<file path="config.mk">
export PLATFORM = ihp-sg13g2
export DESIGN_NAME = multicycle_adder
export DESIGN_NICKNAME = d
export VERILOG_FILES = /design/src/rtl/adder_pkg.sv /design/src/rtl/full_adder.sv /design/src/rtl/ripple_adder_slice.sv /design/src/rtl/multicycle_adder.sv
export SDC_FILE = /design/constraint.sdc
export NUM_CORES = 1
export LEC_CHECK = 0
export BUFFER_PORTS_ARGS = -buffer_cell sg13g2_buf_2
export CAP_MARGIN = 25
export CORE_ASPECT_RATIO = 0.75
export CORE_UTILIZATION = 51
export CTS_BUF_LIST = sg13g2_buf_4 sg13g2_buf_8 sg13g2_buf_16
export DETAILED_ROUTE_END_ITERATION = 8
export GPL_TIMING_DRIVEN = 0
export PLACE_DENSITY = 0.78
export SLEW_MARGIN = 20
export SYNTH_ARGS = -nofsm -noshare
export SYNTH_HDL_FRONTEND = slang
export SYNTH_SLANG_ARGS = --single-unit
</file>
<file path="constraint.sdc">
create_clock -name clk -period 1.7 [get_ports clk]
set_clock_uncertainty 0.2 [all_clocks]
set_input_delay 0.085 -clock clk [delete_from_list [all_inputs] [get_ports clk]]
set_output_delay 0.085 -clock clk [all_outputs]
set_load 0.01 [all_outputs]
</file>
<file path="src/rtl/adder_pkg.sv">
// Shared types and helpers for the multi-cycle slice adder.
package adder_pkg;

    // Control states of the multi-cycle adder.
    typedef enum logic [1:0] {
        IDLE = 2'd0,
        RUN  = 2'd1,
        DONE = 2'd2
    } state_t;

    // Number of slices an operand is split into.
    function automatic int slice_count(input int width, input int slice);
        return (slice < 1) ? 1 : width / slice;
    endfunction

    // Slice counter width: at least one bit even for a single slice.
    function automatic int count_width(input int n);
        return (n <= 1) ? 1 : $clog2(n);
    endfunction

endpackage

</file>
<file path="src/rtl/full_adder.sv">
// One-bit full adder cell.
module full_adder (
    input  logic i_a,
    input  logic i_b,
    input  logic i_c,
    output logic o_s,
    output logic o_c
);

    assign o_s = i_a ^ i_b ^ i_c;
    assign o_c = (i_a & i_b) | (i_c & (i_a ^ i_b));

endmodule

</file>
<file path="src/rtl/ripple_adder_slice.sv">
// SLICE-bit ripple-carry adder built from a chain of full-adder cells.
// Also exposes the carry into its MSB so the caller can form overflow.
module ripple_adder_slice #(
    parameter int SLICE = 4
) (
    input  logic [SLICE-1:0] i_a,
    input  logic [SLICE-1:0] i_b,
    input  logic             i_c,
    output logic [SLICE-1:0] o_sum,
    output logic             o_c,
    output logic             o_c_msb
);

    logic [SLICE:0] w_c;

    assign w_c[0] = i_c;

    for (genvar i = 0; i < SLICE; i++) begin : g_bit
        full_adder u_fa (
            .i_a (i_a[i]),
            .i_b (i_b[i]),
            .i_c (w_c[i]),
            .o_s (o_sum[i]),
            .o_c (w_c[i+1])
        );
    end

    assign o_c     = w_c[SLICE];
    assign o_c_msb = w_c[SLICE-1];

endmodule

</file>
<file path="src/rtl/multicycle_adder.sv">
// Multi-cycle adder/subtractor: adds SLICE bits per clock over N = WIDTH/SLICE
// cycles, with a single-entry valid/ready handshake on each side.
module multicycle_adder
    import adder_pkg::*;
#(
    parameter int WIDTH = 16,
    parameter int SLICE = 4
) (
    input  logic             clk,
    input  logic             rst,
    input  logic             in_valid,
    output logic             in_ready,
    input  logic [WIDTH-1:0] a,
    input  logic [WIDTH-1:0] b,
    input  logic             c_in,
    input  logic             sub,
    output logic             out_valid,
    input  logic             out_ready,
    output logic [WIDTH-1:0] f,
    output logic             c_out,
    output logic             ovf,
    output logic             zero
);

    localparam int N          = slice_count(WIDTH, SLICE);
    localparam int CW         = count_width(N);
    localparam int SAFE_SLICE = (SLICE < 1) ? 1 : SLICE;

    if ((SLICE < 1) || ((WIDTH % SAFE_SLICE) != 0)) begin : g_bad_params
        $error("multicycle_adder: WIDTH must be a positive multiple of SLICE");
    end

    state_t           r_state;
    state_t           w_next_state;
    logic [WIDTH-1:0] r_a;
    logic [WIDTH-1:0] r_b;
    logic [WIDTH-1:0] r_f;
    logic [WIDTH-1:0] w_f_next;
    logic             r_carry;
    logic             r_c_out;
    logic             r_ovf;
    logic             r_zero;
    logic [CW-1:0]    r_cnt;
    logic [SLICE-1:0] w_a_slice;
    logic [SLICE-1:0] w_b_slice;
    logic [SLICE-1:0] w_sum;
    logic             w_slice_c;
    logic             w_slice_c_msb;
    logic             w_accept;
    logic             w_last;

    assign w_accept = in_valid && in_ready;
    assign w_last   = (r_cnt == CW'(N - 1));

    // State register.
    always_ff @(posedge clk) begin
        // NOTE: sequential state uses non-blocking assignments so every flop
        // samples pre-edge values regardless of block evaluation order.
        if (rst) begin
            r_state <= IDLE;
        end else begin
            r_state <= w_next_state;
        end
    end

    // Next-state logic.
    always_comb begin
        // NOTE: default assignment first so no path leaves the signal
        // unassigned, which would otherwise infer a latch.
        w_next_state = r_state;
        case (r_state)
            IDLE:    if (in_valid)  w_next_state = RUN;
            RUN:     if (w_last)    w_next_state = DONE;
            DONE:    if (out_ready) w_next_state = IDLE;
            default:                w_next_state = IDLE;
        endcase
    end

    // Handshake outputs decoded from state.
    always_comb begin
        in_ready  = 1'b0;
        out_valid = 1'b0;
        case (r_state)
            IDLE:    in_ready  = 1'b1;
            DONE:    out_valid = 1'b1;
            default: ;
        endcase
    end

    // Select the operand slice addressed by the slice counter.
    always_comb begin
        w_a_slice = '0;
        w_b_slice = '0;
        for (int k = 0; k < N; k++) begin
            if (r_cnt == CW'(k)) begin
                w_a_slice = r_a[k*SLICE +: SLICE];
                w_b_slice = r_b[k*SLICE +: SLICE];
            end
        end
    end

    ripple_adder_slice #(
        .SLICE (SLICE)
    ) u_slice (
        .i_a     (w_a_slice),
        .i_b     (w_b_slice),
        .i_c     (r_carry),
        .o_sum   (w_sum),
        .o_c     (w_slice_c),
        .o_c_msb (w_slice_c_msb)
    );

    // Merge the fresh slice sum into the result word.
    always_comb begin
        w_f_next = r_f;
        for (int k = 0; k < N; k++) begin
            if (r_cnt == CW'(k)) begin
                w_f_next[k*SLICE +: SLICE] = w_sum;
            end
        end
    end

    // Operand capture, per-slice accumulation and final flag capture.
    always_ff @(posedge clk) begin
        if (rst) begin
            r_a     <= '0;
            r_b     <= '0;
            r_f     <= '0;
            r_carry <= 1'b0;
            r_cnt   <= '0;
            r_c_out <= 1'b0;
            r_ovf   <= 1'b0;
            r_zero  <= 1'b1;
        end else if (w_accept) begin
            // Subtraction is a + ~b + ~borrow, so fold sub into b and carry.
            r_a     <= a;
            r_b     <= b ^ {WIDTH{sub}};
            r_carry <= c_in ^ sub;
            r_cnt   <= '0;
        end else if (r_state == RUN) begin
            r_f     <= w_f_next;
            r_carry <= w_slice_c;
            if (w_last) begin
                r_c_out <= w_slice_c;
                r_ovf   <= w_slice_c_msb ^ w_slice_c;
                r_zero  <= (w_f_next == '0);
            end else begin
                r_cnt <= r_cnt + 1'b1;
            end
        end
    end

    assign f     = r_f;
    assign c_out = r_c_out;
    assign ovf   = r_ovf;
    assign zero  = r_zero;

endmodule

</file>
==> run_results.csv, run 1 <==
group,metric,value,unit
run,cap_viol_max_count,0,
yosys,yosysSeqAreaShare,0.489,
die,die_w,156,um
setup_path,cp_max_fo,6,
yosys,syn_area_per_cell,16.5,um2
die,taps,0,
final_layout,layout_common_cells,"buf_2 (66), tiehi (56), dfrbpq_1 (54), nand2_1 (53), nor2_1 (50)",
final_layout,syn_to_final_growth,38.0,%
setup_path,worst_path_max_delay_cell,"mux4_1",
final_layout,antenna_cells,0,
place,io_buffers,57,
die,io_pins,59,
power,ir_drop,0.00725,V
yosys,synth_compound_area_frac,0.0919,
sta,fin_crit_sh,1.07,
global_route,track_usage,0.0907,
detailed_routing,drc,0,
setup_path,r2r_slack,-0.12,ns
die,die_area,19600,um2
sta,fmax,549,MHz
die,core,10500,um2
detailed_routing,routed_wl,13000,um
yosys,synth_simple_gate_area_frac,0.241,
global_route,grt_pass1_wl,20000,um
setup_path,max_stage_delay,0.26,ns
place,pre_cts_ws,-0.657,ns
yosys,yosysTopAreaCell,"dfrbpq_1",
run_status,violations,"negative setup slack",
detailed_routing,drtAntennaViolNets,0,
sta,drv_slew,0,
run_status,status,"finished with violations",
yosys,synthesis.area,5610,um2
clock_network,ctsRootBufferMaster,"buf_4",
yosys,synthMuxAreaShare,0.0706,
global_route,antenna_found_initial,0,
detailed_routing,dr.pass1.iters,4,
yosys,synth_comb_area_leader,"simple AND/OR/NAND/NOR gates",
detailed_routing,vias,2996,
sta,finalCriticalPeriod,1.82,ns
final_layout,drive_above_1_share,0.190,
yosys,netlist_instances,340,
setup_path,crit_type,"reg -> reg",
detailed_routing,post_drt_wl_per_cell,24.0,um
yosys,synth_area_leaders,"dfrbpq_1 (49%), nand2_1 (7.8%), nor2_1 (6.7%)",
global_route,grt_max_degree,9,
setup_path,cp.required,1.63,ns
place,place_inst,469,
global_route,grt_pass1_vias,3055,
detailed_routing,wl_metal2,6900,um
detailed_routing,wl_metal4,389,um
detailed_routing,vias_per_cell,5.52,
yosys,yosysUniqueCellTypes,31,
clock_network,cts_tree,"built",
clock_network,htree_levels,3,
min_path,hp-class,"in -> reg",
sta,drv_fanout,0,
yosys,synth_top_area_frac,0.489,
clock_network,clk_pin_slew_worst_paths,0.05,ns
clock_network,clk_latency,0.24,ns
die,die_h,126,um
setup_path,endpoint_kind,"flip-flop",
sta,hold_violations,0,
sta,worst_slack,-0.120,ns
global_route,overflow,0,
yosys,yosys_warnings,1,
yosys,synth_xor_xnor_area_share,0.0595,
sta,worst_slew_pin_slew,0.395,ns
place,dp_hpwl,9470,um
sta,grt_setup_unrepaired,"true",
die,fp-row-count,23,
sta,finalSetupViolCount,12,
place,gp_congestion,0.492,
die,start_util,0.535,
yosys,synth-seq-cells,56,
clock_network,clockBufferDepth,2,
detailed_routing,wl_metal3,5740,um
final_layout,fin_cells,543,
yosys,synth_ff_type,"dfrbpq_1",
clock_network,cts_buffers,9,
final_layout,fin_nets,577,
sta,relSlewSlack,0.842,
setup_path,critPathLaunchType,"flip-flop",
power,leakagePower,223,nW
setup_path,worstPathCellList,"buf_16 > mux4_1 > o21ai_1 > buf_2 > buf_2 > a21oi_2 > or2_1 > and4_1 > and4_1 > a21o_1",
clock_network,clock_sink_count,56,
final_layout,num-fill-cells,467,
setup_path,crit_arrival,1.75,ns
detailed_routing,drt_iter0_drc,130,
power,pwr_density_cell,366,nW/um2
final_layout,layout_commonest_cell,"buf_2",
## cell type report
class                           count  area, um2  area share
Sequential cell                    56       2750       0.355
Multi-Input combinational cell    257       2700       0.349
Timing Repair Buffer              134       1500       0.193
Tie cell                           56        406      0.0525
Buffer                             20        200      0.0258
Clock buffer                        9        131      0.0169
Clock inverter                      6       32.7     0.00422
Inverter                            5       27.2     0.00352
## Yosys cell counts (all sizes together) (8+ instances only)
library cell / count
nand2: 60
o21ai: 11
a21oi: 38
buf: 21
nor2: 52
xor2: 18
dfrbpq: 56
mux4: 8
nor2b: 11
nor3: 19
## final timing paths
check	from	endpoint	cells past startpoint
worst max register to register	r_cnt[1]$_SDFFE_PP0P_	zero$_SDFFE_PP1P_	10
worst max-delay path	r_cnt[1]$_SDFFE_PP0P_	zero$_SDFFE_PP1P_	10
worst min-delay path	sub	r_b[2]$_SDFFE_PP0P_	4
worst min register to register	f[12]$_SDFFE_PP0P_	f[12]$_SDFFE_PP0P_	2
## registers in the layout (all words and copies together) (netlist names)
name	flops
c_out	1
f	16
ovf	1
r_a	16
r_b	16
r_carry	1
r_cnt	2
r_state	2
zero	1
## layer usage
metal	vias up	share of wire	global-route usage
Metal5	-	0	0
Metal4	0	0.030	0.000932
Metal3	82	0.44	0.148
Metal2	1374	0.53	0.223
Metal1	1540	-	-
## kinds of logic (layout without fill, tap and decap cells)
logic type / count (synthesis) / count (layout)
buffers and inverters: 26 / 174
AOI/OAI and AO/OA: 54 / 54
xor gates and xnor gates: 23 / 23
other: 1 / 56
and+or+nand+nor: 167 / 167
DFF: 56 / 56
muxes: 13 / 13
## metrics by stage
stage,total power [mW],utilization,setup TNS (ns),area (um2),hold slack [ns]
final,2.83,0.739,-0.659,7740,0.0277
after global routing,2.93,0.739,-1.88,7740,0.0421
after detailed placement,2.26,0.635,-6.46,6650,0.0561
after global placement,2.23,0.623,-1.64,6530,0.0534
after floorplan,2.14,-,-0.134,6010,-0.0283
after CTS,2.81,0.724,-0.318,7580,0.0151
## critical path: cells and delay by family (launching register included)
| family | cells | cell delay, ns |
|---|---|---|
| muxes | 1 | 0.26 |
| DFF | 1 | 0.20 |
| buffers and inverters | 3 | 0.27 |
| AOI/OAI and AO/OA | 3 | 0.34 |
| and+or+nand+nor | 3 | 0.42 |
## where the power goes
group	switching (mW)	internal, mW
Sequential	0.0276	1.86
Clock	0.292	0.206
Combinational	0.229	0.222
## what timing repair did
item                                    CTS  global route
setup buffers                            13            12
gates resized for setup                  20            18
endpoints found under the hold margin    39             0
pin swaps                                13            11
endpoints found under the setup margin   20            18
hold buffers                             36             0
Note: power is estimated with default switching activity, not from simulation.
==> run 2, diff against run 1 <==
--- a/config.mk
+++ b/config.mk
@@ -8,11 +8,10 @@
 export BUFFER_PORTS_ARGS = -buffer_cell sg13g2_buf_2
 export CAP_MARGIN = 25
 export CORE_ASPECT_RATIO = 0.75
-export CORE_UTILIZATION = 51
+export CORE_UTILIZATION = 40
 export CTS_BUF_LIST = sg13g2_buf_4 sg13g2_buf_8 sg13g2_buf_16
 export DETAILED_ROUTE_END_ITERATION = 8
 export GPL_TIMING_DRIVEN = 0
-export PLACE_DENSITY = 0.78
 export SLEW_MARGIN = 20
 export SYNTH_ARGS = -nofsm -noshare
 export SYNTH_HDL_FRONTEND = slang
==> run 2 against run 1 <==
Effect of this change: worst hold slack better by 0.018 ns; critical path depth shrank 1; largest power group unchanged; sequential power is essentially flat; critical path type unchanged; highest routed layer unchanged; the flow still finishes with violations (negative setup slack).
==> run_results.csv, run 2 (synthesized netlist as in run 1, its figures left out) <==
group,metric,value,unit
detailed_routing,routed_wl,12600,um
min_path,hold-path-endpoint,"r_b[15]$_SDFFE_PP0P_",
power,clkPwrFrac,0.179,
die,fp-row-count,26,
min_path,hp-class,"in -> reg",
global_route,grt_max_degree,9,
clock_network,cts_tree,"built",
global_route,grtUsagemetal2,0.167,
final_layout,syn_to_final_growth,39.1,%
setup_path,cp.required,1.63,ns
place,gp_congestion,0.500,
setup_path,r2r-start,"r_cnt[0]$_SDFFE_PP0P_",
setup_path,worstPathCellList,"buf_16 > mux4_1 > o21ai_1 > buf_2 > and3_1 > or2_1 > and4_1 > and4_1 > a21o_1",
setup_path,endpoint_kind,"flip-flop",
detailed_routing,vias_per_cell,5.21,
power,combPwrFrac,0.158,
die,core,13400,um2
sta,relSlewSlack,0.793,
final_layout,drive_above_1_share,0.182,
detailed_routing,drt_iter0_drc,121,
detailed_routing,vias,2865,
power,swShare,0.194,
final_layout,fin_cells,550,
power,ir_drop,0.00510,V
global_route,grt_pass1_wl,19200,um
run_status,status,"finished with violations",
clock_network,ctsRootBufferMaster,"buf_4",
setup_path,max_stage_delay,0.26,ns
setup_path,worst_path_max_delay_cell,"mux4_1",
clock_network,clk_pin_slew_worst_paths,0.06,ns
place,place_area,6650,um2
global_route,grtUsagemetal4,0,
setup_path,crit_type,"reg -> reg",
global_route,metal3_usage,0.123,
setup_path,crit_buf_inv,2,
power,p_seq_frac,0.663,
sta,fin_crit_sh,1.06,
clock_network,clock_sink_count,56,
global_route,grt_pass1_vias,2954,
place,place_inst,469,
final_layout,layout_commonest_cell,"buf_2",
setup_path,crit_top_cell,"and4_1",
final_layout,antenna_cells,0,
die,die_h,138,um
sta,worst_slack,-0.108,ns
setup_path,r2r_end,"zero$_SDFFE_PP1P_",
min_path,whs_path_depth,4,
die,taps,0,
final_layout,fin_nets,584,
global_route,grt.busiest_layer,"Metal2",
sta,drv_slew,0,
final_layout,layout_common_cells,"buf_2 (66), nand2_1 (57), tiehi (56), dfrbpq_1 (54), buf_1 (52)",
detailed_routing,dr.pass1.iters,4,
die,start_util,0.418,
clock_network,htree_levels,3,
place,io_buffers,57,
sta,hold_violations,0,
power,p_int,2.29,mW
sta,drv_fanout,0,
setup_path,critPathLaunchType,"flip-flop",
global_route,track_usage,0.0715,
power,finalPower,2.84,mW
setup_path,crit_arrival,1.74,ns
sta,finalSetupViolCount,13,
global_route,overflow,0,
setup_path,cp_max_fo,7,
global_route,antenna_found_initial,0,
die,io_pins,59,
clock_network,clk_latency,0.24,ns
sta,worst_slew_pin_slew,0.518,ns
clock_network,clockBufferDepth,2,
min_path,min-delay-start,"sub",
power,p_sw,0.551,mW
setup_path,r2r_slack,-0.11,ns
detailed_routing,drtAntennaViolNets,0,
detailed_routing,post_drt_wl_per_cell,22.9,um
power,leakagePower,397,nW
detailed_routing,drc,0,
run_status,violations,"negative setup slack",
final_layout,num-fill-cells,733,
die,die_area,23600,um2
power,pwr_density_cell,364,nW/um2
clock_network,cts_buffers,9,
setup_path,rr_worst_depth,9,
place,dp_hpwl,9590,um
final_layout,design_area,7800,um2
sta,fmax,553,MHz
setup_path,cp_top_family,"simple AND/OR/NAND/NOR gates",
sta,grt_setup_unrepaired,"true",
sta,finalCriticalPeriod,1.81,ns
setup_path,path_depth,9,
run,cap_viol_max_count,0,
die,die_w,172,um
[run 2: cell count changes in the layout (fill, tap and decap cells not counted), moves of 2 or more]
| cell | change |
|---|---|
| buf_8 | +2 |
| nand2_1 | +4 |
| nand2_2 | -4 |
| a21oi_1 | +2 |
| a21oi_2 | -2 |
| buf_1 | +4 |
[run 2: worst max path at each step]
stage                          start                 end  slack [ns]
2_1_floorplan  r_cnt[0]$_SDFFE_PP0P_   f[3]$_SDFFE_PP0P_       -0.09
3_3_place_gp   r_cnt[0]$_SDFFE_PP0P_   f[3]$_SDFFE_PP0P_       -0.39
3_5_place_dp   r_cnt[0]$_SDFFE_PP0P_   f[3]$_SDFFE_PP0P_       -0.73
4_1_cts        r_cnt[1]$_SDFFE_PP0P_  f[15]$_SDFFE_PP0P_       -0.06
5_1_grt        r_cnt[1]$_SDFFE_PP0P_  f[15]$_SDFFE_PP0P_       -0.17
6_report       r_cnt[0]$_SDFFE_PP0P_   zero$_SDFFE_PP1P_       -0.11
[run 2: repair_timing]
action / CTS / global route
gates cloned: 0 / 0
endpoints found under the setup margin: 20 / 16
resized for setup: 21 / 13
endpoints found under the hold margin: 38 / 0
pin swaps: 18 / 12
setup buffers: 22 / 10
hold buffers: 36 / 0
[run 2: area by class of cell]
class | instances | area [um2] | area share
Clock inverter | 6 | 32.7 | 0.00419
Inverter | 5 | 27.2 | 0.00349
Timing Repair Buffer | 141 | 1590 | 0.203
Clock buffer | 9 | 131 | 0.0168
Sequential cell | 56 | 2750 | 0.352
Multi-Input combinational cell | 257 | 2670 | 0.342
Tie cell | 56 | 406 | 0.0521
Buffer | 20 | 200 | 0.0256
[run 2: per-stage QoR]
| step | util | setup TNS [ns] | hold WS (ns) | setup slack, ns |
|---|---|---|---|---|
| 3_5_place_dp | 0.496 | -7.43 | 0.0585 | -0.735 |
| 5_1_grt | 0.582 | -1.68 | 0.0613 | -0.168 |
| 4_1_cts | 0.573 | -0.254 | 0.0326 | -0.0622 |
| 2_1_floorplan | - | -0.134 | -0.0283 | -0.0894 |
| 6_report | 0.582 | -0.565 | 0.0462 | -0.108 |
| 3_3_place_gp | 0.487 | -1.95 | 0.0533 | -0.392 |
[run 2: layer usage]
metal	part of all wire	routed length, um
Metal2	0.52	6600
Metal3	0.46	5750
Metal4	0.019	240
Metal5	0	0
[run 2: worst reg2reg max path: cells and delay by family (launching register included)]
family / cells / stage delay [ns]
compound gates: 2 / 0.25
buf+inv: 2 / 0.22
flops: 1 / 0.22
mux: 1 / 0.26
simple gates: 4 / 0.53
[run 2: power groups by stage]
| stage | Combinational [mW] | Clock, mW | Sequential, mW |
|---|---|---|---|
| floorplan | 0.235 | 0 | 1.90 |
| global placement | 0.330 | 0 | 1.91 |
| detailed placement | 0.350 | 0 | 1.91 |
| CTS | 0.432 | 0.522 | 1.88 |
| global route | 0.493 | 0.565 | 1.88 |
| finish | 0.450 | 0.507 | 1.88 |
==> run 3, diff against run 2 <==
==> constraint.sdc (replaced) <==
create_clock -name clk -period 1.7 [get_ports clk]
set_clock_uncertainty 0.2 [all_clocks]
set_input_delay 0.17 -clock clk [delete_from_list [all_inputs] [get_ports clk]]
set_output_delay 0.17 -clock clk [all_outputs]
set_load 0.01 [all_outputs]
==> run 3 against run 2 <==
Effect of this change: the run still ends with negative setup slack unresolved; final area fell by 0.21%; count of clock-buffer cells in the layout did not move; cell count fell by 0.18%; register-to-register slack barely moved; flip-flop and latch count did not move; routed wire length fell by 0.38%; global-route usage barely moved; critical path type unchanged; largest power group unchanged.
==> run_results.csv, run 3 (synthesized netlist as in run 1, its figures left out) <==
group,metric,value,unit
run_status,status,"finished with violations",
sta,fin_crit_sh,1.06,
power,pwr_density_cell,365,nW/um2
detailed_routing,drt_iter0_drc,126,
global_route,grt_max_degree,9,
sta,worst_slew_pin_slew,0.518,ns
sta,drv_fanout,0,
setup_path,r2r-start,"r_cnt[0]$_SDFFE_PP0P_",
detailed_routing,drtAntennaViolNets,0,
sta,worst_slack,-0.105,ns
detailed_routing,wl_metal3,5730,um
die,start_util,0.418,
clock_network,cts_buffers,9,
detailed_routing,vias,2850,
global_route,grt_pass1_vias,2953,
final_layout,layout_commonest_cell,"buf_2",
power,swShare,0.194,
place,dp_hpwl,9590,um
power,p_seq_frac,0.663,
setup_path,cp_max_fo,7,
global_route,track_usage,0.0712,
power,p_int,2.29,mW
setup_path,critPathLaunchType,"flip-flop",
power,leakagePower,398,nW
sta,relSlewSlack,0.793,
global_route,antenna_found_initial,0,
die,die_area,23600,um2
global_route,overflow,0,
die,die_h,138,um
detailed_routing,wl_metal2,6590,um
detailed_routing,dr.pass1.iters,4,
setup_path,r2r_slack,-0.10,ns
detailed_routing,vias_per_cell,5.19,
run_status,violations,"negative setup slack",
global_route,grt_pass1_wl,19200,um
detailed_routing,drc,0,
detailed_routing,routed_wl,12500,um
place,io_buffers,57,
place,place_inst,469,
power,p_sw,0.551,mW
setup_path,r2r_end,"zero$_SDFFE_PP1P_",
power,finalPower,2.84,mW
setup_path,crit_type,"reg -> reg",
clock_network,clk_latency,0.24,ns
place,pre_cts_ws,-0.735,ns
clock_network,clockBufferDepth,2,
clock_network,clk_pin_slew_worst_paths,0.06,ns
power,ir_drop,0.00510,V
run,cap_viol_max_count,0,
die,taps,0,
clock_network,cts_tree,"built",
power,clkPwrFrac,0.178,
setup_path,crit_arrival,1.74,ns
min_path,hp-class,"in -> reg",
sta,finalCriticalPeriod,1.80,ns
final_layout,drive_above_1_share,0.182,
setup_path,rr_worst_depth,9,
setup_path,endpoint_kind,"flip-flop",
clock_network,clock_sink_count,56,
die,fp-row-count,26,
power,combPwrFrac,0.158,
setup_path,cp-endpoint,"zero$_SDFFE_PP1P_",
final_layout,post-route-util,0.581,
sta,grt_setup_unrepaired,"true",
final_layout,fin_cells,549,
final_layout,layout_common_cells,"buf_2 (66), nand2_1 (57), tiehi (56), dfrbpq_1 (54), buf_1 (52)",
detailed_routing,post_drt_wl_per_cell,22.8,um
final_layout,multi_input_area,2670,um2
sta,fmax,554,MHz
sta,hold_violations,0,
final_layout,syn_to_final_growth,38.8,%
setup_path,worstSetupStartpoint,"r_cnt[0]$_SDFFE_PP0P_",
sta,drv_slew,0,
final_layout,seq_area,2750,um2
detailed_routing,wl_metal4,223,um
die,io_pins,59,
final_layout,antenna_cells,0,
final_layout,fin_nets,583,
die,core,13400,um2
clock_network,htree_levels,3,
setup_path,cp.required,1.63,ns
final_layout,num-fill-cells,733,
clock_network,ctsRootBufferMaster,"buf_4",
die,die_w,172,um
place,gp_congestion,0.500,
sta,finalSetupViolCount,13,
[run 3: changes by cell type in the layout (fill, tap and decap cells not counted), sizes merged]
cell,before,now
dlygate4sd3,36,35
[run 3: worst min path at each step]
stage	end	cells after the start	startpoint
finish	r_carry$_SDFFE_PP0P_	5	c_in
global route	r_carry$_SDFFE_PP0P_	5	c_in
CTS	r_carry$_SDFFE_PP0P_	5	c_in
detailed placement	f[12]$_SDFFE_PP0P_	2	f[12]$_SDFFE_PP0P_
global placement	f[12]$_SDFFE_PP0P_	2	f[12]$_SDFFE_PP0P_
floorplan	r_cnt[1]$_SDFFE_PP0P_	1	in_valid
[run 3: power groups by stage]
stage	logic [mW]	clock network, mW	registers, mW
floorplan	0.235	0	1.90
global placement	0.330	0	1.91
detailed placement	0.350	0	1.91
finish	0.449	0.507	1.88
global route	0.491	0.565	1.88
CTS	0.431	0.522	1.88
[run 3: metrics by stage]
| step | area [um2] | TNS (ns) | hold WS (ns) |
|---|---|---|---|
| final | 7780 | -0.596 | 0.0603 |
| after global routing | 7780 | -1.68 | 0.0714 |
| after CTS | 7660 | -0.254 | 0.0450 |
| after detailed placement | 6650 | -7.43 | 0.0924 |
| after global placement | 6530 | -1.95 | 0.0872 |
| after floorplan | 6010 | -0.134 | 0.0567 |
[run 3: worst max-delay path, cell delays in order, from the launching register on]
cell and delay [ns]:
dfrbpq_2 0.22, buf_16 0.09, mux4_1 0.26, o21ai_1 0.14, buf_2 0.13, and3_1 0.15, or2_1 0.08, and4_1 0.13
and4_1 0.17, a21o_1 0.10
[run 3: metal layers]
metal,GRT usage,part of all wire,up-vias
Metal1,-,-,1557
Metal3,0.123,0.46,41
Metal2,0.165,0.53,1252
Metal5,0,0,-
Metal4,0,0.018,0
[run 3: what timing repair did]
action                                  in CTS  in global routing
resized for setup                           21                 13
endpoints found under the setup margin      20                 16
pin swaps                                   18                 12
hold buffers                                35                  0
endpoints found under the hold margin       37                  0
setup buffers                               22                 10
[run 3: area by class of cell]
type                       instances  share of cell area
tie                               56              0.0522
inverter                           5             0.00350
sequential                        56               0.353
timing repair buffer             140               0.202
buffer                            20              0.0256
clock buffer                       9              0.0168
multi-input combinational        257               0.343
clock inverter                     6             0.00420
